$ cat src/rtl/uart_rx_fifo_if.sv
// uart_rx_fifo_if
// Bundles the receive-side handshake (byte + ready), the CPU drain port
// (pop / dout / status) and the overrun flag of the UART receive FIFO.
//   master : the environment (UART receiver + GPIO/MMIO read path)
//   slave  : the FIFO itself
// Signals:
//   rx_byte       byte from the UART receiver
//   rx_byte_ready receiver ready; every 0->1 transition pushes rx_byte
//   pop           remove the head entry
//   dout          head entry (first-word-fall-through), valid while empty=0
//   empty / full  occupancy flags
//   count         number of entries, 0..DEPTH
//   overrun       sticky "byte dropped because full" flag
//   overrun_clr   clears overrun (a simultaneous set wins)
interface uart_rx_fifo_if #(
    parameter int DEPTH = 16
);
    localparam int CW = $clog2(DEPTH) + 1;

    logic [7:0]    rx_byte;
    logic          rx_byte_ready;
    logic          pop;
    logic [7:0]    dout;
    logic          empty;
    logic          full;
    logic [CW-1:0] count;
    logic          overrun;
    logic          overrun_clr;

    modport master (
        output rx_byte,
        output rx_byte_ready,
        output pop,
        output overrun_clr,
        input  dout,
        input  empty,
        input  full,
        input  count,
        input  overrun
    );

    modport slave (
        input  rx_byte,
        input  rx_byte_ready,
        input  pop,
        input  overrun_clr,
        output dout,
        output empty,
        output full,
        output count,
        output overrun
    );
endinterface

$ cat src/rtl/uart_rx_fifo.sv
// uart_rx_fifo
// Receive buffer between the UART receiver and the GPIO/MMIO load path.
// Each rising edge of rx_byte_ready pushes rx_byte into a first-word-fall-
// through FIFO; the CPU drains it with pop. A byte arriving while the FIFO
// is full (and not being popped in the same cycle) is dropped and recorded
// in the sticky overrun flag.
// Ports:
//   clk  system clock, rising edge
//   rst  synchronous active-high reset
//   bus  uart_rx_fifo_if.slave (rx_byte, rx_byte_ready, pop, dout, empty,
//        full, count, overrun, overrun_clr)
module uart_rx_fifo #(
    parameter int DEPTH = 16
) (
    input  logic          clk,
    input  logic          rst,
    uart_rx_fifo_if.slave bus
);
    localparam int AW = $clog2(DEPTH);
    localparam int CW = AW + 1;

    logic          rdy_q;
    logic [AW-1:0] wp_q;
    logic [AW-1:0] wp_d;
    logic [AW-1:0] rp_q;
    logic [AW-1:0] rp_d;
    logic [CW-1:0] count_q;
    logic [CW-1:0] count_d;
    logic          overrun_q;
    logic          overrun_d;
    logic [7:0]    mem_q [DEPTH];

    logic          empty_s;
    logic          full_s;
    logic          push_req_s;
    logic          do_pop_s;
    logic          do_push_s;
    logic          drop_s;

    // Edge detect, push/pop qualification and next-state computation
    always_comb begin
        empty_s    = (count_q == CW'(0));
        full_s     = (count_q == CW'(DEPTH));
        push_req_s = bus.rx_byte_ready & ~rdy_q;
        do_pop_s   = bus.pop & ~empty_s;
        // A pop in the same cycle frees the slot, so a full FIFO still accepts
        do_push_s  = push_req_s & (~full_s | do_pop_s);
        drop_s     = push_req_s & full_s & ~do_pop_s;

        if (do_push_s) begin
            wp_d = wp_q + AW'(1);
        end else begin
            wp_d = wp_q;
        end

        if (do_pop_s) begin
            rp_d = rp_q + AW'(1);
        end else begin
            rp_d = rp_q;
        end

        count_d = count_q + CW'(do_push_s) - CW'(do_pop_s);

        // Set has priority over clear so a drop is never lost
        if (drop_s) begin
            overrun_d = 1'b1;
        end else if (bus.overrun_clr) begin
            overrun_d = 1'b0;
        end else begin
            overrun_d = overrun_q;
        end
    end

    // Control state: pointers, count, overrun and ready history
    always_ff @(posedge clk) begin
        if (rst) begin
            // Load the current level so a ready held high across reset
            // release is not seen as a new byte
            rdy_q     <= bus.rx_byte_ready;
            wp_q      <= '0;
            rp_q      <= '0;
            count_q   <= '0;
            overrun_q <= 1'b0;
        end else begin
            rdy_q     <= bus.rx_byte_ready;
            wp_q      <= wp_d;
            rp_q      <= rp_d;
            count_q   <= count_d;
            overrun_q <= overrun_d;
        end
    end

    // Byte storage; contents are intentionally not cleared by reset
    always_ff @(posedge clk) begin
        if (do_push_s && !rst) begin
            mem_q[wp_q] <= bus.rx_byte;
        end
    end

    assign bus.dout    = mem_q[rp_q];
    assign bus.empty   = empty_s;
    assign bus.full    = full_s;
    assign bus.count   = count_q;
    assign bus.overrun = overrun_q;

endmodule
$ cat src/flat_wrapper.sv
// flat-port wrapper written by rule: the top's interface ports become plain ports
module uart_rx_fifo_flat 
#(
    parameter int DEPTH = 16
)
  (clk, rst, bus_rx_byte, bus_rx_byte_ready, bus_pop, bus_overrun_clr, bus_dout, bus_empty, bus_full, bus_count, bus_overrun);
  uart_rx_fifo_if #(.DEPTH(DEPTH)) bus_i ();
  input  logic clk;
  input  logic rst;
  input wire logic [$bits(bus_i.rx_byte)-1:0] bus_rx_byte;
  input wire logic [$bits(bus_i.rx_byte_ready)-1:0] bus_rx_byte_ready;
  input wire logic [$bits(bus_i.pop)-1:0] bus_pop;
  input wire logic [$bits(bus_i.overrun_clr)-1:0] bus_overrun_clr;
  output wire logic [$bits(bus_i.dout)-1:0] bus_dout;
  output wire logic [$bits(bus_i.empty)-1:0] bus_empty;
  output wire logic [$bits(bus_i.full)-1:0] bus_full;
  output wire logic [$bits(bus_i.count)-1:0] bus_count;
  output wire logic [$bits(bus_i.overrun)-1:0] bus_overrun;
  assign bus_i.rx_byte = bus_rx_byte;
  assign bus_i.rx_byte_ready = bus_rx_byte_ready;
  assign bus_i.pop = bus_pop;
  assign bus_i.overrun_clr = bus_overrun_clr;
  assign bus_dout = bus_i.dout;
  assign bus_empty = bus_i.empty;
  assign bus_full = bus_i.full;
  assign bus_count = bus_i.count;
  assign bus_overrun = bus_i.overrun;
  uart_rx_fifo #(.DEPTH(DEPTH)) u_core (.clk(clk), .rst(rst), .bus(bus_i));
endmodule
$ cat config.mk
export PLATFORM = ihp-sg13g2
export DESIGN_NAME = uart_rx_fifo_flat
export DESIGN_NICKNAME = d
export VERILOG_FILES = /design/src/rtl/uart_rx_fifo_if.sv /design/src/rtl/uart_rx_fifo.sv /design/src/flat_wrapper.sv
export SDC_FILE = /design/constraint.sdc
export NUM_CORES = 1
export LEC_CHECK = 0
export ABC_AREA = 1
export BUFFER_PORTS_ARGS = -buffer_cell sg13g2_buf_2
export CELL_PAD_IN_SITES_DETAIL_PLACEMENT = 1
export CELL_PAD_IN_SITES_GLOBAL_PLACEMENT = 2
export CORE_UTILIZATION = 41
export DETAILED_ROUTE_END_ITERATION = 7
export PLACE_DENSITY = 0.81
export SYNTH_ARGS = -nofsm -noshare
export SYNTH_HDL_FRONTEND = slang
export SYNTH_SLANG_ARGS = --single-unit
$ cat constraint.sdc
create_clock -name clk -period 1.57 [get_ports clk]
set_clock_uncertainty 0.05 [all_clocks]
set_input_delay 0.0785 -clock clk [delete_from_list [all_inputs] [get_ports clk]]
set_output_delay 0.0785 -clock clk [all_outputs]
set_load 0.01 [all_outputs]
Word level (Yosys, flattened, before mapping)
Memory sizes are Yosys's and may differ from the RTL's. A register that Yosys moved wholly into a read port is not among the register bits.
Cells that the tools add are included.
{"block": "op_classes", "addsub": 4, "n_eq_ne": 1, "mux": 6, "n_bitwise": 10, "n_reduce_logical": 4}
{"operator": "4-bit by 1-bit adder with 4-bit output (second input constant)", "count": 2}
{"operator": "4-bit 2-to-1 mux", "count": 2}
{"operator": "5-bit by 1-bit adder with 5-bit output", "count": 1}
{"operator": "1-bit AND", "count": 5}
{"operator": "5-bit equality test (second input constant)", "count": 1}
{"operator": "5-bit zero test", "count": 1}
{"operator": "5-bit by 1-bit subtractor with 5-bit output", "count": 1}
{"operator": "1-bit 2-to-1 mux", "count": 4}
{"operator": "1-bit inverter", "count": 4}
{"operator": "2-bit nonzero test", "count": 1}
{"operator": "1-bit logical AND", "count": 1}
{"operator": "1-bit zero test", "count": 1}
{"operator": "1-bit OR", "count": 1}
{"block": "word_totals", "register_bits": 15, "mem_bits_rw": 128, "in_bits": 13, "word_cells": 31, "n_memories": 1}
{"memory": "u_core.mem_q", "words": 16, "word_bits": 8, "rd": 1, "rd_clocked_by_memory_dff": 1, "wr": 1, "line_no": "uart_rx_fifo.sv:31", "rtl": "logic [7:0] mem_q [DEPTH];"}

Longest topological paths before layout
Gate-level depths: netlist of run 1.
{"block": "logic_depth", "ltp_word": 8, "ltp_mapped": 11}

Worst setup path before layout of run 1
OpenSTA, ideal clock, no wires.
{"block": "synth_path", "kind": "register to register", "start": "register u_core.count_q[2], in the netlist u_core.bus.count[2]", "end": "memory u_core.mem_q[1][5]", "setup_ps": 126, "arrival_time_ps": 1051, "path_slack_ps": 343, "path_stages_with_launch": 12, "n_path_buf": 2, "period_less_slack_ps": 1227, "cell_sequence": "dfrbpq_1 > buf_8 > nor3_2 > nand4_1 > nand2_2 > nor2_2 > nand2b_2 > nor2_2 > nand2_2 > buf_8 > nand2_1 > o21ai_1"}
{"block": "synth_via", "elab_chain_cells": 8}
{"item": "start: declaration", "line_no": "uart_rx_fifo.sv:27", "rtl": "logic [CW-1:0] count_q;"}
{"item": "start signal: assignment", "line_no": "uart_rx_fifo.sv:88", "rtl": "count_q <= count_d;"}
{"item": "5-bit zero test", "line_no": "uart_rx_fifo.sv:42", "rtl": "empty_s = (count_q == CW'(0));"}
{"item": "1-bit inverter", "line_no": "uart_rx_fifo.sv:45", "rtl": "do_pop_s = bus.pop & ~empty_s;"}
{"item": "1-bit AND", "line_no": "uart_rx_fifo.sv:45"}
{"item": "1-bit OR (*)", "line_no": "uart_rx_fifo.sv:47", "rtl": "do_push_s = push_req_s & (~full_s | do_pop_s);"}
{"item": "1-bit AND (*)", "line_no": "uart_rx_fifo.sv:47"}
{"item": "1-bit logical AND (*)", "line_no": "uart_rx_fifo.sv:95", "rtl": "if (do_push_s && !rst) begin"}
{"item": "1-bit 2-to-1 mux (*)", "line_no": "uart_rx_fifo.sv:95"}
{"item": "1-bit 2-to-1 mux (not written as such) (*)", "line_no": "uart_rx_fifo.sv:96", "rtl": "mem_q[wp_q] <= bus.rx_byte;"}
{"item": "end: declaration", "line_no": "uart_rx_fifo.sv:31"}
Every way passes the cells marked *; elsewhere a longest branch is shown, timed or not.

==> results of run 1 <==
metrics by stage:
| step | TNS, ps | setup slack [ps] |
|---|---|---|
| final | -12.2 | -12.2 |
| after CTS | -74.0 | -30.0 |
| after detailed placement | 0 | 158 |
| after global routing | -720 | -167 |
| after floorplan | 0 | 343 |
| after global placement | 0 | 200 |
routing by layer:
metal | global-route usage [%] | vias to the layer above | wire length (um)
Metal3 | 14.4 | 62 | 12900
Metal5 | 0 | - | 0
Metal2 | 21.4 | 2863 | 15700
Metal4 | 0.0881 | 0 | 471
Metal1 | - | 3272 | -
kinds of logic (layout without fill, tap and decap cells):
family,after synthesis,in the layout,synth area share [%]
XOR/XNOR,3,3,0.337
AND/OR/NAND/NOR,339,339,21.6
flip-flops,147,147,55.7
other,1,147,0.0561
AO/OA/AOI/OAI,218,218,15.5
buffers and inverters,113,264,6.88
flip-flops by register name, summed over array words and instances, names as in the netlist, named ones only:
name,count
u_core.bus.count,5
u_core.bus.overrun,1
u_core.mem_q,128
u_core.rdy_q,1
u_core.rp_q,4
u_core.wp_q,4
report_power, final:
group          internal (mW)  switching (mW)  total (mW)
sequential              5.40           0.125        5.52
combinational          0.565           0.786        1.35
clock                   3.04            1.35        4.39
total                   9.01            2.26        11.3
synth_stat cells:
cell type | number | area (um2)
nand2b_2 | 1 | 14.5
dfrbpq_1 | 147 | 7200
xnor2_1 | 3 | 43.5
nor3_2 | 2 | 32.7
nor3_1 | 10 | 90.7
nand2_1 | 183 | 1330
a21oi_2 | 1 | 14.5
inv_1 | 61 | 332
buf_4 | 11 | 160
a22oi_1 | 6 | 65.1
nand3_1 | 63 | 572
buf_1 | 32 | 232
nor4_1 | 1 | 10.9
o21ai_1 | 160 | 1450
nand2b_1 | 14 | 127
a221oi_1 | 1 | 14.5
nor2b_2 | 2 | 25.4
nand2_2 | 19 | 207
nor2b_1 | 2 | 18.1
buf_2 | 1 | 9.07
tiehi | 1 | 7.26
and2_1 | 9 | 81.6
inv_2 | 2 | 14.5
nor2_1 | 22 | 160
buf_8 | 6 | 142
nor2_2 | 7 | 76.2
a21oi_1 | 50 | 454
nand4_1 | 4 | 43.5
worst max-delay path: cells and delay by family (launching register included):
family / cells / cell delay [ps]
compound gates: 5 / 520
buf+inv: 4 / 370
flops: 1 / 200
worst paths after layout:
| kind | startpoint | endpoint |
|---|---|---|
| worst max-delay path | flop | bus_dout[4] |
| worst min-delay path | bus_rx_byte[4] | u_core.mem_q[7][4] |
| worst max register to register | u_core.bus.count[2] | u_core.rp_q[0] |
| worst min register to register | u_core.rp_q[3] | u_core.rp_q[3] |
layout make-up:
class / count / area share [%]
tie: 147 / 6.37
clock buffer: 49 / 8.98
multi-input combinational: 560 / 29.1
sequential: 147 / 43.0
inverter: 63 / 2.14
timing repair buffer: 139 / 9.93
clock inverter: 13 / 0.422
repair_timing:
item | CTS | global route
hold buffers | 11 | 0
hold endpoints to repair | 31 | 0
cloned | 0 | 0
resized for setup | 53 | 20
setup buffers | 2 | 8
pin swaps | 17 | 20
setup endpoints to repair | 8 | 9
==> results_dict.tcl, run 1 <==
set metrics [dict create \
    peakVddDrop_v 0.0164 \
    total_power_mw 11.3 \
    slowest_delay_ps 200 \
    io_pins 29 \
    clk_latency_ps 370 \
    status "complete, but fails checks" \
    nets 1120 \
    cts.sinks 147 \
    grt_pass1_vias 6711 \
    crit_top_cell "o21ai_1" \
    antenna_found_initial 0 \
    ys_seq_area_share_pct 55.7 \
    reg2reg_slack_ps 170 \
    worst_slack_ps -12.2 \
    cp-start-kind "flop" \
    drcViolationCount 0 \
    path_clk_slew_ps 30 \
    path_cells "buf_8 -> buf_16 -> buf_16 -> a21oi_2 -> o21ai_1 -> o21ai_1 -> a22oi_1 -> o21ai_1 -> buf_2" \
    grt_overflow 0 \
    post_drt_wl_per_cell_um 26.0 \
    viasPerCell 5.54 \
    vias 6197 \
    yosys.cell_types.count 28 \
    drv_fanout 1 \
    final_cell_mix "nand2_1, o21ai_1, tiehi, dfrbpq_1, inv_1" \
    slew_violations 0 \
    drv_cap 0 \
    p_per_area_nw_per_um2 672 \
    avgSynthCellArea_um2 15.7 \
    ff2ff_path_depth 8 \
    required_ps 1440 \
    firstDrtPassIters 4 \
    setup_viol 1 \
    port_buffers 28 \
    row_count 46 \
    fin_crit_sh_pct 101 \
    yosysWarnings 1 \
    die_area_um2 45200 \
    slew_headroom_pct 84.5 \
    cts.path.max_buffers 3 \
    multi_input_area_um2 4880 \
    track_usage_pct 8.78 \
    fp.dieH_um 213 \
    clock-root-buffer "buf_8" \
    tap_cells 0 \
    holdPathStages 3 \
    worst_slew_pin_slew_ps 388 \
    diodes 0 \
    layout-drive-gt1-share_pct 14.5 \
    endpoint_kind "primary output" \
    die_w_um 213 \
    synth_seq_cells 147 \
    finish.instance_area_um2 16800 \
    slowest_stage "dfrbpq_2" \
    hp-class "in -> reg" \
    area_delta_synth_final_pct 29.6 \
    min_period_ps 1580 \
    htreeDepth 5 \
    fill_cells 2100 \
    grt_first_pass_wirelength_um 45300 \
    grt_setup_unrepaired "yes" \
    cts_buffers 49 \
    postLayoutCoreUtil_pct 54.4 \
    drtIter0Drc 269 \
    drtAntennaViolNets 0 \
    hold_viol_final 0 \
    arrival_ps 1450 \
    numPlacedInstances 1035 \
    finalNonFillerCells 1118 \
    seq_area_um2 7210 \
    cts_tree "done" \
    wl_um 29100 \
    core_area_um2 30800 \
    placed_area_um2 14400 \
    gp_congestion 0.494 \
    synthCells 821 \
    syn_area_um2 12900 \
    dp_hpwl_um 21400 \
    critPathKind "reg -> out" \
    power.leakage_nw 869 \
    initial_core_util_pct 42.0 \
    max_freq_mhz 632 \
    whs_ps 15.5 \
    final_common_cell "nand2_1" \
    crit_fanout 6 \
    violations "max-fanout violations, negative setup slack" \
    grt_start_max_net_pins 17 \
]
Power figures use the tool's default switching activity.
==> inputs of run 2 (changes only) <==
PLACE_DENSITY = unset   (was 0.81)
PLACE_DENSITY_LB_ADDON = 0.1   (was unset)
==> run 2 against run 1 <==
Net effect: clock power about the same; sequential power hardly changed; the flow finishes with violations (max-fanout violations); largest cell class unchanged; register-to-register slack got worse by 20 ps.
==> results_dict.tcl, run 2 (synthesized netlist as in run 1, its figures left out) <==
set metrics [dict create \
    status "complete, but fails checks" \
    violations "max-fanout violations" \
    ff2ff_path_depth 9 \
    fin_crit_sh_pct 95.5 \
    gp_congestion 0.513 \
    grt_overflow 0 \
    final_common_cell "nand2_1" \
    max_freq_mhz 667 \
    clk_latency_ps 370 \
    drtAntennaViolNets 0 \
    firstDrtPassIters 4 \
    cts_buffers 49 \
    nets 1118 \
    cts_tree "done" \
    diodes 0 \
    hold_viol_final 0 \
    drtIter0Drc 266 \
    arrival_ps 1370 \
    antenna_found_initial 0 \
    grt_setup_unrepaired "yes" \
    grt_pass1_vias 6833 \
    total_power_mw 11.3 \
    viasPerCell 5.64 \
    path_clk_slew_ps 30 \
    largest_register_ffs 128 \
    cts.sinks 147 \
    hp-start "bus_rx_byte[2]" \
    worst_slack_ps 70.7 \
    crit_top_cell "o21ai_1" \
    drv_fanout 1 \
    dp_hpwl_um 22600 \
    p_per_area_nw_per_um2 680 \
    grt_first_pass_wirelength_um 45800 \
    core_area_um2 30800 \
    hp-class "in -> reg" \
    required_ps 1440 \
    power.leakage_nw 882 \
    htreeDepth 5 \
    die_w_um 213 \
    drcViolationCount 0 \
    peakVddDrop_v 0.0166 \
    min_to "u_core.mem_q[4][2]" \
    min_period_ps 1500 \
    cp-start-kind "flop" \
    tap_cells 0 \
    final_cell_mix "nand2_1, o21ai_1, tiehi, dfrbpq_1, inv_1" \
    r2r-end "u_core.mem_q[3][0]" \
    layout-drive-gt1-share_pct 14.9 \
    vias 6293 \
    cts.path.max_buffers 3 \
    critPathKind "reg -> out" \
    path_cells "buf_8 -> buf_4 -> o21ai_1 -> o21ai_1 -> a22oi_1 -> o21ai_1 -> buf_2" \
    io_pins 29 \
    whs_ps 14.5 \
    clock-root-buffer "buf_8" \
    placed_area_um2 14400 \
    slew_headroom_pct 85.3 \
    area_delta_synth_final_pct 28.3 \
    timing.rr.start "u_core.bus.count[2]" \
    finish.instance_area_um2 16600 \
    die_area_um2 45200 \
    setup_viol 0 \
    slowest_delay_ps 200 \
    track_usage_pct 8.86 \
    row_count 46 \
    port_buffers 28 \
    place_ws_ps 112 \
    regMostFlops "u_core.mem_q" \
    post_drt_wl_per_cell_um 26.3 \
    endpoint_kind "primary output" \
    drv_cap 0 \
    reg2reg_slack_ps 150 \
    grt_start_max_net_pins 17 \
    fp.dieH_um 213 \
    crit_fanout 6 \
    initial_core_util_pct 42.0 \
    slew_violations 0 \
    worst_slew_pin_slew_ps 368 \
    holdPathStages 3 \
    slowest_stage "dfrbpq_2" \
    wl_um 29300 \
]
[run 2: timing repair]
action	CTS	global route
setup buffers	0	4
gates resized for setup	33	50
endpoints found under the setup margin	8	10
hold buffers	9	0
endpoints found under the hold margin	17	0
pin swaps	4	21
[run 2: area by class of cell]
type,instances,area (um2)
multi-input cells,560,4870
inverters,63,359
clock buffers,49,1500
tie cells,147,1070
repair buffers,137,1510
clock inverters,13,70.8
flip-flops and latches,147,7200
fillers,2083,14200
[run 2: worst max path at each step]
| stage | end | cells after the start | slack (ps) | startpoint |
|---|---|---|---|---|
| after global placement | u_core.mem_q[1][7] | 9 | 230 | u_core.bus.count[2] |
| final | bus_dout[4] | 7 | 70 | flop |
| after CTS | bus_dout[3] | 9 | -10 | flop |
| after detailed placement | flop | 9 | 110 | u_core.bus.count[2] |
| after global routing | bus_dout[2] | 7 | -30 | flop |
| after floorplan | u_core.mem_q[1][5] | 11 | 340 | u_core.bus.count[2] |
[run 2: layer usage]
metal	wire, um	track usage (%)
Metal4	592	0.0294
Metal5	0	0
Metal2	15200	21.2
Metal3	13500	14.8
[run 2: power breakdown]
| part | internal [mW] | switching, mW |
|---|---|---|
| sequential | 5.40 | 0.134 |
| combinational | 0.570 | 0.776 |
| clock | 3.04 | 1.36 |
| total | 9.01 | 2.27 |
[run 2: through the flow]
stage                     util (%)  setup TNS [ps]  instances
after CTS                     52.8           -24.7       1113
after floorplan                  -               0        967
after global routing          53.9            -121       1116
final                         53.9               0       1116
after detailed placement      46.9               0       1042
after global placement        46.9               0       1042
[run 2: worst max-delay path: cells and delay by family, from the launching register on]
| kind | cells | cell delay (ps) |
|---|---|---|
| DFF | 1 | 200 |
| AOI/OAI and AO/OA | 4 | 480 |
| buffers and inverters | 3 | 300 |
